==> config.mk <==
export PLATFORM = ihp-sg13g2
export DESIGN_NAME = rst_seq_multi
export DESIGN_NICKNAME = d
export VERILOG_FILES = /design/src/rtl/rst_seq_multi.sv
export SDC_FILE = /design/constraint.sdc
export NUM_CORES = 1
export LEC_CHECK = 0
export BUFFER_PORTS_ARGS = -buffer_cell sg13g2_buf_2
export CAP_MARGIN = 25
export CORE_ASPECT_RATIO = 1.2
export CORE_UTILIZATION = 30
export CTS_CLUSTER_DIAMETER = 40
export DETAILED_ROUTE_END_ITERATION = 16
export MAX_ROUTING_LAYER = Metal4
export PLACE_DENSITY = 0.48
export SLEW_MARGIN = 20
export SYNTH_ARGS = -nofsm -noshare
export SYNTH_HDL_FRONTEND = slang
export SYNTH_SLANG_ARGS = --single-unit
export TNS_END_PERCENT = 50
==> constraint.sdc <==
create_clock -name clk_i -period 1.45 [get_ports clk_i]
set_clock_uncertainty 0.15 [all_clocks]
set_input_delay 0.29 -clock clk_i [delete_from_list [all_inputs] [get_ports clk_i]]
set_output_delay 0.29 -clock clk_i [all_outputs]
set_load 0.005 [all_outputs]
==> src/rtl/rst_seq_multi.sv <==
// Multi-channel reset sequencer: pulses active-low resets on all enabled channels,
// then releases them one by one in index order and signals completion with done_rst_o.
module rst_seq_multi #(
    parameter int N_CH         = 4,
    parameter int PULSE_CYCLES = 2,
    parameter int GAP_CYCLES   = 1,
    parameter bit HOLD_AT_POR  = 1'b0,
    parameter bit RETRIGGER    = 1'b0
) (
    input  logic            clk_i,
    input  logic            rst_i,
    input  logic            start_rst_i,
    input  logic [N_CH-1:0] ch_en_i,
    output logic [N_CH-1:0] rst_out_o,
    output logic            busy_o,
    output logic            done_rst_o
);

    localparam int PW = $clog2(PULSE_CYCLES + 1);
    localparam int GW = $clog2(GAP_CYCLES + 1);
    localparam int SW = $clog2(N_CH + 1);

    localparam logic [PW-1:0]   PULSE_LAST = PW'(PULSE_CYCLES - 1);
    localparam logic [GW-1:0]   GAP_LAST   = GW'(GAP_CYCLES - 1);
    localparam logic [SW-1:0]   SLOT_LAST  = SW'(N_CH - 1);
    localparam logic [N_CH-1:0] RST_VAL    = {N_CH{!HOLD_AT_POR}};

    typedef enum logic [1:0] {
        ST_IDLE,
        ST_ASSERT,
        ST_RELEASE,
        ST_DONE
    } state_t;

    state_t            state_q, state_d;
    logic [N_CH-1:0]   mask_q, mask_d;
    logic [PW-1:0]     pcnt_q, pcnt_d;
    logic [GW-1:0]     gcnt_q, gcnt_d;
    logic [SW-1:0]     slot_q, slot_d;
    logic [N_CH-1:0]   rst_out_q, rst_out_d;
    logic              busy_q, busy_d;
    logic              done_q, done_d;

    always_ff @(posedge clk_i or posedge rst_i) begin
        if (rst_i) begin
            state_q   <= ST_IDLE;
            mask_q    <= '0;
            pcnt_q    <= '0;
            gcnt_q    <= '0;
            slot_q    <= '0;
            rst_out_q <= RST_VAL;
            busy_q    <= 1'b0;
            done_q    <= 1'b0;
        end else begin
            state_q   <= state_d;
            mask_q    <= mask_d;
            pcnt_q    <= pcnt_d;
            gcnt_q    <= gcnt_d;
            slot_q    <= slot_d;
            rst_out_q <= rst_out_d;
            busy_q    <= busy_d;
            done_q    <= done_d;
        end
    end

    // A start seen on the last DONE cycle re-arms directly so a held request
    // produces back-to-back sequences with a single non-busy cycle between them.
    always_comb begin
        state_d = state_q;
        mask_d  = mask_q;
        pcnt_d  = pcnt_q;
        gcnt_d  = gcnt_q;
        slot_d  = slot_q;
        case (state_q)
            ST_IDLE: begin
                if (start_rst_i) begin
                    state_d = ST_ASSERT;
                    mask_d  = ch_en_i;
                    pcnt_d  = '0;
                    gcnt_d  = '0;
                    slot_d  = '0;
                end
            end
            ST_ASSERT: begin
                if (pcnt_q == PULSE_LAST) begin
                    state_d = ST_RELEASE;
                    gcnt_d  = '0;
                    slot_d  = '0;
                end else begin
                    pcnt_d = pcnt_q + PW'(1);
                end
            end
            ST_RELEASE: begin
                if (RETRIGGER && start_rst_i) begin
                    state_d = ST_ASSERT;
                    mask_d  = ch_en_i;
                    pcnt_d  = '0;
                    gcnt_d  = '0;
                    slot_d  = '0;
                end else if (gcnt_q == GAP_LAST) begin
                    gcnt_d = '0;
                    if (slot_q == SLOT_LAST) begin
                        state_d = ST_DONE;
                    end else begin
                        slot_d = slot_q + SW'(1);
                    end
                end else begin
                    gcnt_d = gcnt_q + GW'(1);
                end
            end
            ST_DONE: begin
                if (start_rst_i) begin
                    state_d = ST_ASSERT;
                    mask_d  = ch_en_i;
                    pcnt_d  = '0;
                    gcnt_d  = '0;
                    slot_d  = '0;
                end else begin
                    state_d = ST_IDLE;
                end
            end
            default: state_d = ST_IDLE;
        endcase
    end

    // Outputs are derived from the upcoming state and registered alongside it.
    always_comb begin
        rst_out_d = rst_out_q;
        busy_d    = 1'b0;
        done_d    = 1'b0;
        case (state_d)
            ST_ASSERT: begin
                busy_d    = 1'b1;
                rst_out_d = rst_out_q & ~mask_d;
            end
            ST_RELEASE: begin
                busy_d = 1'b1;
                if (gcnt_d == '0) begin
                    for (int i = 0; i < N_CH; i++) begin
                        if ((slot_d == SW'(i)) && mask_d[i]) begin
                            rst_out_d[i] = 1'b1;
                        end
                    end
                end
            end
            ST_DONE: begin
                done_d = 1'b1;
            end
            default: begin
            end
        endcase
    end

    assign rst_out_o  = rst_out_q;
    assign busy_o     = busy_q;
    assign done_rst_o = done_q;

endmodule

======== Word-level counts from Yosys, hierarchy flattened ========
Cells that the tools add are included.
operators by class
  $add $sub $neg .......................... 3
  eq/ne operators ......................... 18
  muxes and demuxes ....................... 28
  bitwise logic cells ..................... 2
  reductions and logical operators ........ 15
operator list
  operator               number
  $reduce_and A3 Y1      5
  $mux W2                6
  $mux W3                4
  $mux W4                3
  $ne A2 B2 Y1 const B   6
  $mux W1                10
  $eq A3 B2 Y1 const B   3
  $pmux W3 S3            1
  $eq A2 B2 Y1 const B   4
  $pmux W2 S4            1
  $pmux W4 S2            1
  $eq A2 B1 Y1 const B   3
  $and A4 B4 Y4          1
  $logic_and A1 B1 Y1    4
  $not A4 Y4             1
  $pmux W2 S2            1
  $reduce_bool A2 Y1     2
  $reduce_or A2 Y1       2
  $add A3 B1 Y3 const B  1
  $eq A3 B1 Y1 const B   1
  $logic_not A3 Y1       1
  $pmux W1 S3            1
  $add A2 B1 Y2 const B  1
  $logic_not A2 Y1       1
  2 further kinds        2
storage, ports and cells
  bits in registers ....................... 18
  input port bits ......................... 7
  output and inout bits ................... 6

======== Longest topological paths before layout ========
Gate-level depths: netlist of the first run.
  depth after elaboration ................. 9
  gate-level depth with buffers ........... 8

======== Worst setup path before layout of the first run ========
No wires, ideal clock.
  kind .................................... reg-to-reg
  start ................................... register state_q[0]
  end ..................................... register rst_out_q[2], in the netlist rst_out_o[2]
  library setup time ...................... 0.127 ns
  data arrival time ....................... 0.958 ns
  data required time ...................... 1.173 ns
  slack ................................... 0.215 ns
  stages on the path, launching flop included .. 9
  path through ............................ dfrbpq_1 > buf_16 > xnor2_1 > a22oi_1 > a21o_2 > inv_4 > o21ai_1 > nand2_1 > a22oi_1
between the ends
  word-level cells in the longest chain between the ends .. 7
  elaborated cells on any way between the ends .. 24
  classes of those cells .................. eq/ne (8); mux (9); bitwise (2); reduce/logical (5)
ends and longest elaborated chain
  element                                           line  text
  start, declared                                   35    state_t state_q, state_d;
  start signal, assigned                            55    state_q <= state_d;
  $eq A2 B2 Y1 or $logic_not A2 Y1 (tied branches)  74    case (state_q)
  $reduce_or A2 Y1 (no source line)                 --
  $pmux W3 S3 *                                     74
  via slot_d[0]                                     39    logic [SW-1:0] slot_q, slot_d;
  $eq A3 B2 Y1 *                                    140   if ((slot_d == SW'(i)) && mask_d[i]) begin
  $logic_and A1 B1 Y1 *                             140
  $ne A2 B2 Y1 (no source line) *                   --
  $reduce_and A3 Y1 (no source line) *              --
  end signal, assigned                              60    rst_out_q <= rst_out_d;
  end, declared                                     40    logic [N_CH-1:0] rst_out_q, rst_out_d;
The timed path passes the listed nets; every way through them passes the cells marked *.
A chain may end at the register's enable or synchronous reset.

======== Worst setup path in the final report of the first run ========
  start ................................... register state_q[0]
  end ..................................... register rst_out_q[0], in the netlist rst_out_o[0]
between the ends
  word-level cells in the longest chain between the ends .. 7
  elaborated cells on any way between the ends .. 24
  classes of those cells .................. eq/ne (7); mux (9); bitwise (2); reduce/logical (6)
ends and longest elaborated chain
  element                                           line
  $eq A2 B2 Y1 or $logic_not A2 Y1 (tied branches)  74
  $reduce_or A2 Y1 (no source line)                 --
  $pmux W3 S3                                       74
  $logic_not A3 Y1                                  140
  $logic_and A1 B1 Y1                               140
  $ne A2 B2 Y1 (no source line)                     --
  $reduce_and A3 Y1 (no source line)                --
Parallel ways exist; a longest one is shown, timed or not.

==> results of run 1 <==
[through the flow]
stage	total power, uW	cell area (um2)	cells
detailed placement	1480	1740	111
CTS	1730	1830	118
finish	1730	1860	121
global route	1860	1860	121
global placement	1480	1740	111
floorplan	1380	1640	95
[sequential cells by signal, summed over array words and instances (netlist names)]
| name | cells |
|---|---|
| state_q | 2 |
| slot_q | 3 |
| rst_out_o | 4 |
| mask_q | 4 |
| done_rst_o | 1 |
| busy_o | 1 |
| gcnt_q | 1 |
| pcnt_q | 2 |
[cells by family (layout without fill, tap and decap cells)]
group                  Yosys count  after routing  share of synthesized area, %
AND/OR/NAND/NOR                 37             37                          19.2
flip-flops                      18             18                          53.7
multiplexers                     5              5                          5.75
XOR/XNOR                         2              2                          1.77
buffers and inverters           11             37                          6.41
AO/OA/AOI/OAI                   22             22                          13.1
[layer usage]
metal / track usage, % / vias to the layer above / wire [um] / share of wire [%]
Metal2: 9.44 / 303 / 1520 / 57
Metal5: - / - / 0 / 0
Metal3: 5.53 / 10 / 1100 / 41
Metal4: 0.122 / 0 / 43 / 1.6
Metal1: - / 387 / - / -
[power by group through the flow]
stage / logic [uW] / clock network [uW] / registers, uW
after global routing: 622 / 281 / 953
after global placement: 532 / 0 / 944
after floorplan: 450 / 0 / 927
after CTS: 536 / 259 / 938
final: 544 / 250 / 939
after detailed placement: 529 / 0 / 947
[cell type report]
cell class                      instances  area share, %
Sequential cell                        18           47.6
Multi-Input combinational cell         66           35.3
Timing Repair Buffer                   20           9.47
Clock buffer                            5           3.91
Inverter                               10           3.22
Clock inverter                          2          0.586
[worst max-delay path: stages, from the launching register on]
cell and delay, ns:
dfrbpq_1 0.24, buf_1 0.11, nor2b_2 0.12, buf_1 0.13, nor2_1 0.06, nor2_1 0.15
a21oi_1 0.10, nor3_1 0.11
[worst max path at each step]
stage / start / to / slack [ns] / depth (start not counted)
floorplan: state_q[0]$_DFF_PP0_ / rst_out_o[2]$_DFFE_PP1P_ / 0.21 / 8
global placement: state_q[1]$_DFF_PP0_ / rst_out_o[0]$_DFFE_PP1P_ / 0.1 / 6
detailed placement: state_q[1]$_DFF_PP0_ / rst_out_o[2]$_DFFE_PP1P_ / 0.08 / 7
CTS: state_q[1]$_DFF_PP0_ / rst_out_o[2]$_DFFE_PP1P_ / 0.07 / 7
global route: pcnt_q[0]$_DFFE_PP0P_ / rst_out_o[2]$_DFFE_PP1P_ / 0.01 / 7
finish: state_q[0]$_DFF_PP0_ / rst_out_o[0]$_DFFE_PP1P_ / 0.15 / 7
[cells in the mapped netlist (all sizes together)]
cell type  count  area [um2]
and2           1        9.07
inv           10        59.9
nand2         12        87.1
buf            1        45.4
mux2           5        94.3
and3           2        25.4
nor2b          4        39.9
o21ai         11        99.8
dfrbpq        18         882
a21o           1        14.5
nand3b         2        25.4
xnor2          2        29.0
a21oi          4        36.3
nor2           9        65.3
a22oi          6        65.1
nand2b         5        45.4
nor3           2        18.1
[cells in the final DEF (no fill, tap or decap), types with 3 or more instances in the layout]
| cell type | netlist | final |
|---|---|---|
| dfrbpq_1 | 18 | 17 |
| buf_2 | 0 | 13 |
| nand2_1 | 12 | 12 |
| inv_1 | 9 | 11 |
| o21ai_1 | 11 | 11 |
| nor2_1 | 9 | 9 |
| a22oi_1 | 6 | 6 |
| buf_4 | 0 | 6 |
| buf_1 | 0 | 6 |
| nand2b_1 | 5 | 5 |
| a21oi_1 | 4 | 4 |
| mux2_1 | 3 | 3 |
| nor2b_1 | 3 | 3 |
[timing repair]
action	in CTS	in global routing
setup buffers	0	3
gates resized for setup	0	1
endpoints found under the setup margin	0	3
==> results.md, run 1 <==
Status
* **outcome** finished clean

Power and ir drop
* **worst supply voltage drop on vdd** 5.45 mV
* **internal power** 1260 uW
* **part of the power in registers** 54.2%
* **combinational share of power** 31.4%
* **switching power** 470 uW
* **share of total power consumed by net switching** 27.1%
* **clock network fraction of design power** 14.4%
* **pwr/cell area** 933 mW/mm2
* **leakage** 0.221 uW

STA
* **shortest period the worst path allows** 1.30 ns
* **final hold violations** 0
* **actual slew at the worst max-slew pin** 0.239 ns
* **final-report setup violation count** 0
* **final setup margin** 0.151 ns
* **fmax** 0.770 GHz
* **headroom to the max-slew limit** 90.5%
* **aggregate negative setup slack** 0 ns
* **Final period util** 89.6%
* **max-fanout violation count** 0
* **post-route worst hold slack** 0.133 ns
* **Pins Over Slew Limit** 0
* **setup repair after global routing missed its margin** no

Place
* **worst slack at placement** 0.0831 ns
* **DPL Wire Length** 2.01 mm
* **Port-buffer cells** 12
* **routability cong.** 0.564

Floorplan
* **die footprint** 0.0119 mm2
* **Starting Density** 30.8%
* **y dimension of the die** 116 um
* **number of well taps** 0
* **die width** 103 um
* **core footprint** 0.00533 mm2
* **number of rows in the core area** 21
* **I/O pins** 13

Clock network
* **H-Tree Level Count** 2
* **latest clock arrival within the worst-skew pair** 0.19 ns
* **root cell of the clock tree** buf_4
* **maximum root-to-sink buffer count** 2
* **hold buffers post-CTS** 0
* **TritonCTS sink count** 18
* **post-CTS clock slew at the launch and capture registers of the worst setup and hold paths** 0.04 ns
* **TritonCTS clock tree** built
* **Num CTS Buffers** 5

Run
* **Max Cap Violations** 0

Finish
* **number of inserted filler cells in the final layout** 368
* **area growth from synthesis to final layout** 13.1%
* **area used by multi-input combinational logic** 655 um2
* **antenna diode count** 0
* **post-layout net count** 128
* **Final Core Density** 34.8%
* **fraction of final layout cells sized beyond drive strength 1** 20.7%
* **Sequential cell area** 884 um2

Worst setup path
* **critical path fanouts, max** 8
* **reg-to-reg setup timing slack** 0.15 ns
* **r2r endpoint** rst_out_o[0]$_DFFE_PP1P_
* **Worst Setup End Kind** flop
* **CP startpoint kind** flop
* **required time worst endpoint** 1.36 ns
* **CP arrival** 1.21 ns
* **depth of the worst register-to-register path** 7
* **class of the most critical setup path** flop to flop
* **launching point of the worst reg2reg path** state_q[0]$_DFF_PP0_

GRT
* **total routing resource utilization after global routing** 5.09%
* **via count of the first global-routing pass** 725
* **maximum number of pins on one net before global-route repair** 9
* **remaining global-route overflow** 0
* **first-pass GRT wire length** 4.54 mm
* **antenna violations before repair** 0

Yosys
* **sequential element share of the synthesized area** 53.7%
* **Yosys warning count** 1
* **Synth Register Bits** 18
* **Mapped Cells** 95
* **average instance area after synthesis** 17.3 um2
* **combined area of all synthesized cells** 0.00164 mm2
* **number of different library cells in the post-synthesis netlist** 20
* **Syn Nets** 102

Detailed routing
* **DRC Markers** 0
* **total wire length after detailed routing** 2.67 mm
* **initial DRC count** 40
* **final antenna-violating net count** 0
* **DR vias/cell** 5.79
* **detailed-router iteration count before antenna repair** 3
* **Routed WL per cell** 22.0 um
* **overall via count from detail_route** 700

Worst hold path
* **Cells on Worst Hold Path** 1
* **worst hold path class** flop to flop
* **worst-case hold path end point** pcnt_q[1]$_DFFE_PP0P_
* **startpoint of the tightest hold check path** pcnt_q[1]$_DFFE_PP0P_

Note: power is estimated with default switching activity, not from simulation.
==> run 2, diff against run 1 <==
--- a/config.mk
+++ b/config.mk
@@ -7,12 +7,14 @@
 export LEC_CHECK = 0
 export BUFFER_PORTS_ARGS = -buffer_cell sg13g2_buf_2
 export CAP_MARGIN = 25
+export CELL_PAD_IN_SITES_DETAIL_PLACEMENT = 0
+export CELL_PAD_IN_SITES_GLOBAL_PLACEMENT = 2
 export CORE_ASPECT_RATIO = 1.2
 export CORE_UTILIZATION = 30
 export CTS_CLUSTER_DIAMETER = 40
 export DETAILED_ROUTE_END_ITERATION = 16
 export MAX_ROUTING_LAYER = Metal4
-export PLACE_DENSITY = 0.48
+export PLACE_DENSITY = 0.66
 export SLEW_MARGIN = 20
 export SYNTH_ARGS = -nofsm -noshare
 export SYNTH_HDL_FRONTEND = slang
==> run 2 against run 1 <==
Non-clock buffer count fell by 1. Routed wire length down 4.8%. Critical path depth is 1 higher. Via count down 2.4%. Clock power shrank 2%. Total power decreased by 0.88%.
==> results.md, run 2 (same netlist as run 1, synthesis figures left out) <==
Status
* **outcome** finished clean, unchanged

STA
* **shortest period the worst path allows** 1.34 ns, was 1.30 ns
* **actual slew at the worst max-slew pin** 0.240 ns, was 0.239 ns
* **aggregate negative setup slack** 0 ns, unchanged
* **Final period util** 92.2%, was 89.6%
* **final-report setup violation count** 0, unchanged
* **Pins Over Slew Limit** 0, unchanged
* **fmax** 0.748 GHz, was 0.770 GHz
* **final hold violations** 0, unchanged
* **max-fanout violation count** 0, unchanged
* **headroom to the max-slew limit** 90.4%, was 90.5%
* **setup repair after global routing missed its margin** no, unchanged
* **final setup margin** 0.113 ns, was 0.151 ns

Worst setup path
* **reg-to-reg setup timing slack** 0.11 ns, was 0.15 ns
* **critical path's most frequent cell** a22oi_1
* **Worst Setup End Kind** flop, unchanged
* **depth of the worst register-to-register path** 8, was 7
* **launching point of the worst reg2reg path** state_q[1]$_DFF_PP0_, was state_q[0]$_DFF_PP0_
* **critical path fanouts, max** 5, was 8
* **required time worst endpoint** 1.36 ns, about the same
* **CP arrival** 1.25 ns, was 1.21 ns
* **WP buf/inv** 2, unchanged
* **CP startpoint kind** flop, unchanged
* **Largest stage delay, worst path** 0.21 ns, was 0.24 ns
* **CP cell instances** buf_1 > nor2b_1 > a22oi_1 > a21o_2 > inv_4 > o21ai_1 > nand2_1 > a22oi_1, was buf_1 > nor2b_2 > buf_1 > nor2_1 > nor2_1 > a21oi_1 > nor3_1
* **class of the most critical setup path** flop to flop, unchanged
* **r2r endpoint** rst_out_o[2]$_DFFE_PP1P_, was rst_out_o[0]$_DFFE_PP1P_
* **cell family with most CP delay** compound AO/OA/AOI/OAI gates, was simple AND/OR/NAND/NOR gates
* **critical-path cell with the highest stage delay** dfrbpq_1, unchanged

Clock network
* **root cell of the clock tree** buf_4, unchanged
* **maximum root-to-sink buffer count** 2, unchanged
* **post-CTS setup buffers** 0, unchanged
* **TritonCTS sink count** 18, unchanged
* **H-Tree Level Count** 2, unchanged
* **# resized after CTS** 0, unchanged
* **latest clock arrival within the worst-skew pair** 0.18 ns, was 0.19 ns
* **hold buffers post-CTS** 0, unchanged
* **TritonCTS clock tree** built, unchanged
* **Num CTS Buffers** 5, unchanged
* **post-CTS clock slew at the launch and capture registers of the worst setup and hold paths** 0.04 ns, about the same

GRT
* **remaining global-route overflow** 0, unchanged
* **first-pass GRT wire length** 4.13 mm, was 4.54 mm
* **antenna violations before repair** 0, unchanged
* **maximum number of pins on one net before global-route repair** 9, unchanged
* **via count of the first global-routing pass** 718, was 725
* **total routing resource utilization after global routing** 4.65%, was 5.09%

Worst hold path
* **Cells on Worst Hold Path** 1, unchanged
* **startpoint of the tightest hold check path** pcnt_q[1]$_DFFE_PP0P_, unchanged
* **worst-case hold path end point** pcnt_q[1]$_DFFE_PP0P_, unchanged
* **worst hold path class** flop to flop, unchanged

Power and ir drop
* **pwr/cell area** 933 mW/mm2, about the same
* **worst supply voltage drop on vdd** 4.02 mV, was 5.45 mV
* **leakage** 0.224 uW, was 0.221 uW
* **Power Total** 1720 uW, was 1730 uW

Place
* **Port-buffer cells** 12, unchanged
* **DPL Wire Length** 1.97 mm, was 2.01 mm
* **routability cong.** 0.576, was 0.564
* **worst slack at placement** 0.0853 ns, was 0.0831 ns

Floorplan
* **number of well taps** 0, unchanged
* **number of rows in the core area** 21, unchanged
* **y dimension of the die** 116 um, unchanged
* **I/O pins** 13, unchanged
* **die width** 103 um, unchanged
* **die footprint** 0.0119 mm2, unchanged
* **core footprint** 0.00533 mm2, unchanged
* **Starting Density** 30.8%, unchanged

Finish
* **post-layout net count** 127, was 128
* **leading cell types in the layout, fill and taps excluded** dfrbpq_1 (18), buf_2 (13), nand2_1 (12), was dfrbpq_1 (17), buf_2 (13), nand2_1 (12)
* **commonest non-fill, non-tap cell in the layout** dfrbpq_1, unchanged
* **area growth from synthesis to final layout** 12.2%, was 13.1%
* **antenna diode count** 0, unchanged
* **fraction of final layout cells sized beyond drive strength 1** 19.2%, was 20.7%

Run
* **Max Cap Violations** 0, unchanged

Detailed routing
* **Routed WL per cell** 21.2 um, was 22.0 um
* **DRC Markers** 0, unchanged
* **DR vias/cell** 5.69, was 5.79
* **total wire length after detailed routing** 2.54 mm, was 2.67 mm
* **final antenna-violating net count** 0, unchanged
* **initial DRC count** 23, was 40
* **overall via count from detail_route** 683, was 700
* **detailed-router iteration count before antenna repair** 4, was 3

## run 2: cell types whose count changed in the layout (fill, tap and decap cells not counted), sizes merged
cell and delta:
buf -1
## run 2: layer usage
layer	vias to the layer above	GRT usage, %	part of all wire (%)	routed length, um
Metal1	386	-	-	-
Metal2	293	8.02	55	1390
Metal3	4	5.59	45	1140
Metal4	0	0	0.67	17
Metal5	-	-	0	0
## run 2: worst register-to-register path, delay by kind of cell, from the launching register on
family          cells  stage delay [ns]
compound gates      4             0.53
buf+inv             2             0.17
flops               1             0.21
simple gates        2             0.15
## run 2: report_power, final
| part | total [uW] | switching [uW] | internal, uW |
|---|---|---|---|
| registers | 919 | 43.0 | 876 |
| clock network | 246 | 115 | 131 |
| logic | 552 | 306 | 246 |
| total | 1720 | 464 | 1250 |
## run 2: worst max-delay path by stage
| stage | endpoint | cells past startpoint | startpoint |
|---|---|---|---|
| 2_1_floorplan | rst_out_o[2]$_DFFE_PP1P_ | 8 | state_q[0]$_DFF_PP0_ |
| 3_3_place_gp | rst_out_o[2]$_DFFE_PP1P_ | 8 | start_rst_i |
| 4_1_cts | rst_out_o[2]$_DFFE_PP1P_ | 8 | state_q[1]$_DFF_PP0_ |
| 3_5_place_dp | rst_out_o[2]$_DFFE_PP1P_ | 8 | start_rst_i |
| 6_report | rst_out_o[2]$_DFFE_PP1P_ | 8 | state_q[1]$_DFF_PP0_ |
| 5_1_grt | rst_out_o[2]$_DFFE_PP1P_ | 8 | state_q[1]$_DFF_PP0_ |
## run 2: layout make-up
type                            instances  area, um2
Clock inverter                          2       10.9
Timing Repair Buffer                   19        161
Clock buffer                            5       72.6
Inverter                               10       59.9
Sequential cell                        18        882
Multi-Input combinational cell         66        655
Fill cell                             349       3490
## run 2: through the flow
stage	cells	instance area, um2	utilization, %	hold WS (ns)
floorplan	95	1640	-	0.102
global placement	113	1760	33.0	0.111
detailed placement	113	1760	33.0	0.115
CTS	120	1840	34.5	0.125
global route	120	1840	34.5	0.146
finish	120	1840	34.5	0.119
==> run 3, diff against run 2 <==
--- a/config.mk
+++ b/config.mk
@@ -5,16 +5,18 @@
 export SDC_FILE = /design/constraint.sdc
 export NUM_CORES = 1
 export LEC_CHECK = 0
+export ABC_AREA = 1
 export BUFFER_PORTS_ARGS = -buffer_cell sg13g2_buf_2
 export CAP_MARGIN = 25
 export CELL_PAD_IN_SITES_DETAIL_PLACEMENT = 0
 export CELL_PAD_IN_SITES_GLOBAL_PLACEMENT = 2
 export CORE_ASPECT_RATIO = 1.2
+export CORE_MARGIN = 30
 export CORE_UTILIZATION = 30
 export CTS_CLUSTER_DIAMETER = 40
 export DETAILED_ROUTE_END_ITERATION = 16
 export MAX_ROUTING_LAYER = Metal4
-export PLACE_DENSITY = 0.66
+export PLACE_DENSITY = 0.69
 export SLEW_MARGIN = 20
 export SYNTH_ARGS = -nofsm -noshare
 export SYNTH_HDL_FRONTEND = slang
==> run 3 against run 2 <==
Fmax down 1.3%. Via count increased by 9.2%. Non-clock buffer count rose by 5. Largest cell class unchanged.
==> results.md, run 3 <==
Yosys
* **top cell types by occurrence after synthesis** nand2_1 (31), inv_1 (20), dfrbpq_1 (18), nor2_1 (10), nand3_1 (7), was dfrbpq_1 (18), nand2_1 (12), o21ai_1 (11), inv_1 (9), nor2_1 (9)
* **Syn Nets** 123, was 102
* **cell with the most instances after synthesis** nand2_1, was dfrbpq_1
* **leading register cell type out of synthesis** dfrbpq_1, unchanged
* **Yosys warning count** 1, unchanged
* **leading area contributor after synthesis** dfrbpq_1, unchanged
* **sequential element share of the synthesized area** 53.4%, was 53.7%
* **top cells by area, synth** dfrbpq_1 (53%), nand2_1 (14%), inv_1 (6.6%), was dfrbpq_1 (54%), o21ai_1 (6.1%), nand2_1 (5.3%)
* **top-area cell type share of the netlist area** 53.4%, was 53.7%
* **number of different library cells in the post-synthesis netlist** 15, was 20
* **average instance area after synthesis** 14.2 um2, was 17.3 um2
* **Mapped Cells** 116, was 95
* **combined area of all synthesized cells** 0.00165 mm2, was 0.00164 mm2
* **Synth Register Bits** 18, unchanged

Detailed routing
* **final antenna-violating net count** 0, unchanged
* **total wire length after detailed routing** 2.96 mm, was 2.54 mm
* **initial DRC count** 31, was 23
* **DRC Markers** 0, unchanged
* **DR vias/cell** 5.07, was 5.69
* **overall via count from detail_route** 746, was 683
* **Routed WL per cell** 20.1 um, was 21.2 um
* **detailed-router iteration count before antenna repair** 3, was 4

Clock network
* **H-Tree Level Count** 2, unchanged
* **root cell of the clock tree** buf_4, unchanged
* **post-CTS clock slew at the launch and capture registers of the worst setup and hold paths** 0.04 ns, about the same
* **# resized after CTS** 0, unchanged
* **TritonCTS clock tree** built, unchanged
* **hold buffers post-CTS** 0, unchanged
* **TritonCTS sink count** 18, unchanged
* **latest clock arrival within the worst-skew pair** 0.19 ns, was 0.18 ns
* **maximum root-to-sink buffer count** 2, unchanged
* **post-CTS setup buffers** 0, unchanged
* **Num CTS Buffers** 5, unchanged

Finish
* **antenna diode count** 0, unchanged
* **area growth from synthesis to final layout** 17.1%, was 12.2%
* **post-layout net count** 154, was 127
* **leading cell types in the layout, fill and taps excluded** nand2_1 (31), inv_1 (22), dfrbpq_1 (18), was dfrbpq_1 (18), buf_2 (13), nand2_1 (12)
* **commonest non-fill, non-tap cell in the layout** nand2_1, was dfrbpq_1
* **fraction of final layout cells sized beyond drive strength 1** 19.0%, was 19.2%
* **filler-free cell count of the finished design** 147, was 120

Worst setup path
* **CP cell instances** xnor2_1 > nand2_2 > buf_1 > nand2b_1 > nor2b_1 > inv_1 > nor2_1 > nand2_1 > nand2_1 > nand2_1 > nand2_1, was buf_1 > nor2b_1 > a22oi_1 > a21o_2 > inv_4 > o21ai_1 > nand2_1 > a22oi_1
* **critical path's most frequent cell** nand2_1, was a22oi_1
* **critical path depth in cells** 11, was 8
* **CP startpoint kind** flop, unchanged
* **critical path fanouts, max** 7, was 5
* **reg-to-reg setup timing slack** 0.1 ns, was 0.11 ns
* **depth of the worst register-to-register path** 11, was 8
* **CP arrival** 1.28 ns, was 1.25 ns
* **r2r endpoint** rst_out_o[2]$_DFFE_PP1P_, unchanged
* **capturing instance or port of the critical path** rst_out_o[2]$_DFFE_PP1P_, unchanged
* **critical path launch point** state_q[0]$_DFF_PP0_, was state_q[1]$_DFF_PP0_
* **critical-path cell with the highest stage delay** dfrbpq_1, unchanged
* **required time worst endpoint** 1.37 ns, was 1.36 ns
* **launching point of the worst reg2reg path** state_q[0]$_DFF_PP0_, was state_q[1]$_DFF_PP0_
* **Worst Setup End Kind** flop, unchanged
* **cell family with most CP delay** simple AND/OR/NAND/NOR gates, was compound AO/OA/AOI/OAI gates
* **Largest stage delay, worst path** 0.21 ns, about the same
* **WP buf/inv** 2, unchanged
* **class of the most critical setup path** flop to flop, unchanged

Worst hold path
* **worst hold path class** flop to flop, unchanged

Status
* **outcome** finished clean, unchanged

GRT
* **remaining global-route overflow** 0, unchanged
* **total routing resource utilization after global routing** 3.28%, was 4.65%
* **via count of the first global-routing pass** 780, was 718
* **antenna violations before repair** 0, unchanged
* **maximum number of pins on one net before global-route repair** 9, unchanged
* **first-pass GRT wire length** 4.61 mm, was 4.13 mm

STA
* **shortest period the worst path allows** 1.35 ns, was 1.34 ns
* **final setup margin** 0.0951 ns, was 0.113 ns
* **max-fanout violation count** 0, unchanged
* **post-route worst hold slack** 0.124 ns, was 0.119 ns
* **actual slew at the worst max-slew pin** 0.182 ns, was 0.240 ns
* **Pins Over Slew Limit** 0, unchanged
* **Final period util** 93.4%, was 92.2%
* **final-report setup violation count** 0, unchanged
* **fmax** 0.738 GHz, was 0.748 GHz
* **final hold violations** 0, unchanged
* **headroom to the max-slew limit** 92.7%, was 90.4%

Place
* **post-placement cell count** 136, was 113
* **Port-buffer cells** 12, unchanged
* **routability cong.** 0.590, was 0.576
* **worst slack at placement** 0.0916 ns, was 0.0853 ns
* **DPL Wire Length** 2.41 mm, was 1.97 mm

Floorplan
* **I/O pins** 13, unchanged
* **y dimension of the die** 141 um, was 116 um
* **core footprint** 0.00533 mm2, unchanged
* **die width** 128 um, was 103 um
* **number of well taps** 0, unchanged
* **Starting Density** 31.0%, was 30.8%
* **die footprint** 0.0180 mm2, was 0.0119 mm2
* **number of rows in the core area** 21, unchanged

Power and ir drop
* **pwr/cell area** 1000 mW/mm2, was 933 mW/mm2
* **worst supply voltage drop on vdd** 9.34 mV, was 4.02 mV
* **Power Total** 1940 uW, was 1720 uW
* **leakage** 0.217 uW, was 0.224 uW

Run
* **Max Cap Violations** 0, unchanged

[run 3: cell types whose count changed after synthesis, moves of 3 or more]
cell | previous run | this run
o21ai_1 | 11 | 4
inv_1 | 9 | 20
nor2_2 | 0 | 4
a22oi_1 | 6 | 0
nand2_1 | 12 | 31
mux2_1 | 3 | 0
nand2_2 | 0 | 3
nand3_1 | 0 | 7
[run 3: kinds of logic (layout without fill, tap and decap cells)]
logic type                count (synthesis)  in the layout  share of synthesized area (%)
DFF                                      18             18                           53.4
buffers and inverters                    21             52                           7.03
AOI/OAI and AO/OA                        11             11                           6.26
and+or+nand+nor                          65             65                           32.4
xor gates and xnor gates                  1              1                          0.879
[run 3: per-layer routing]
layer	share of wire (%)	global-route usage, %	wire length [um]	up-vias
Metal4	0.24	0	7	0
Metal5	0	-	0	-
Metal1	-	-	-	428
Metal3	45	4.05	1340	2
Metal2	55	5.59	1610	316
[run 3: through the flow]
| stage | setup TNS [ns] | area [um2] | utilization [%] |
|---|---|---|---|
| 5_1_grt | -0.0336 | 1930 | 36.3 |
| 3_3_place_gp | 0 | 1820 | 34.1 |
| 2_1_floorplan | 0 | 1650 | - |
| 6_report | 0 | 1930 | 36.3 |
| 4_1_cts | 0 | 1910 | 35.7 |
| 3_5_place_dp | 0 | 1820 | 34.1 |
[run 3: final cells by class]
type                            instances  area, um2
Clock buffer                            5       72.6
Clock inverter                          2       10.9
Fill cell                             365       3400
Inverter                               21        116
Multi-Input combinational cell         77        653
Sequential cell                        18        882
Timing Repair Buffer                   24        200
[run 3: worst min path at each step]
stage	cells after the start	end	slack (ns)	startpoint
2_1_floorplan	2	pcnt_q[1]$_DFFE_PP0P_	0.1	pcnt_q[1]$_DFFE_PP0P_
3_3_place_gp	2	pcnt_q[1]$_DFFE_PP0P_	0.11	pcnt_q[1]$_DFFE_PP0P_
3_5_place_dp	2	pcnt_q[1]$_DFFE_PP0P_	0.11	pcnt_q[1]$_DFFE_PP0P_
4_1_cts	2	pcnt_q[1]$_DFFE_PP0P_	0.12	pcnt_q[1]$_DFFE_PP0P_
5_1_grt	2	pcnt_q[1]$_DFFE_PP0P_	0.14	pcnt_q[1]$_DFFE_PP0P_
6_report	2	pcnt_q[1]$_DFFE_PP0P_	0.12	pcnt_q[1]$_DFFE_PP0P_
[run 3: tightest hold or removal path, stage by stage (launching register included)]
cell and delay [ns]:
dfrbpq_1 0.18, inv_1 0.04, a21oi_1 0.03
[run 3: power breakdown]
part / switching, uW / internal [uW]
sequential: 44.6 / 929
clock: 117 / 131
combinational: 420 / 294
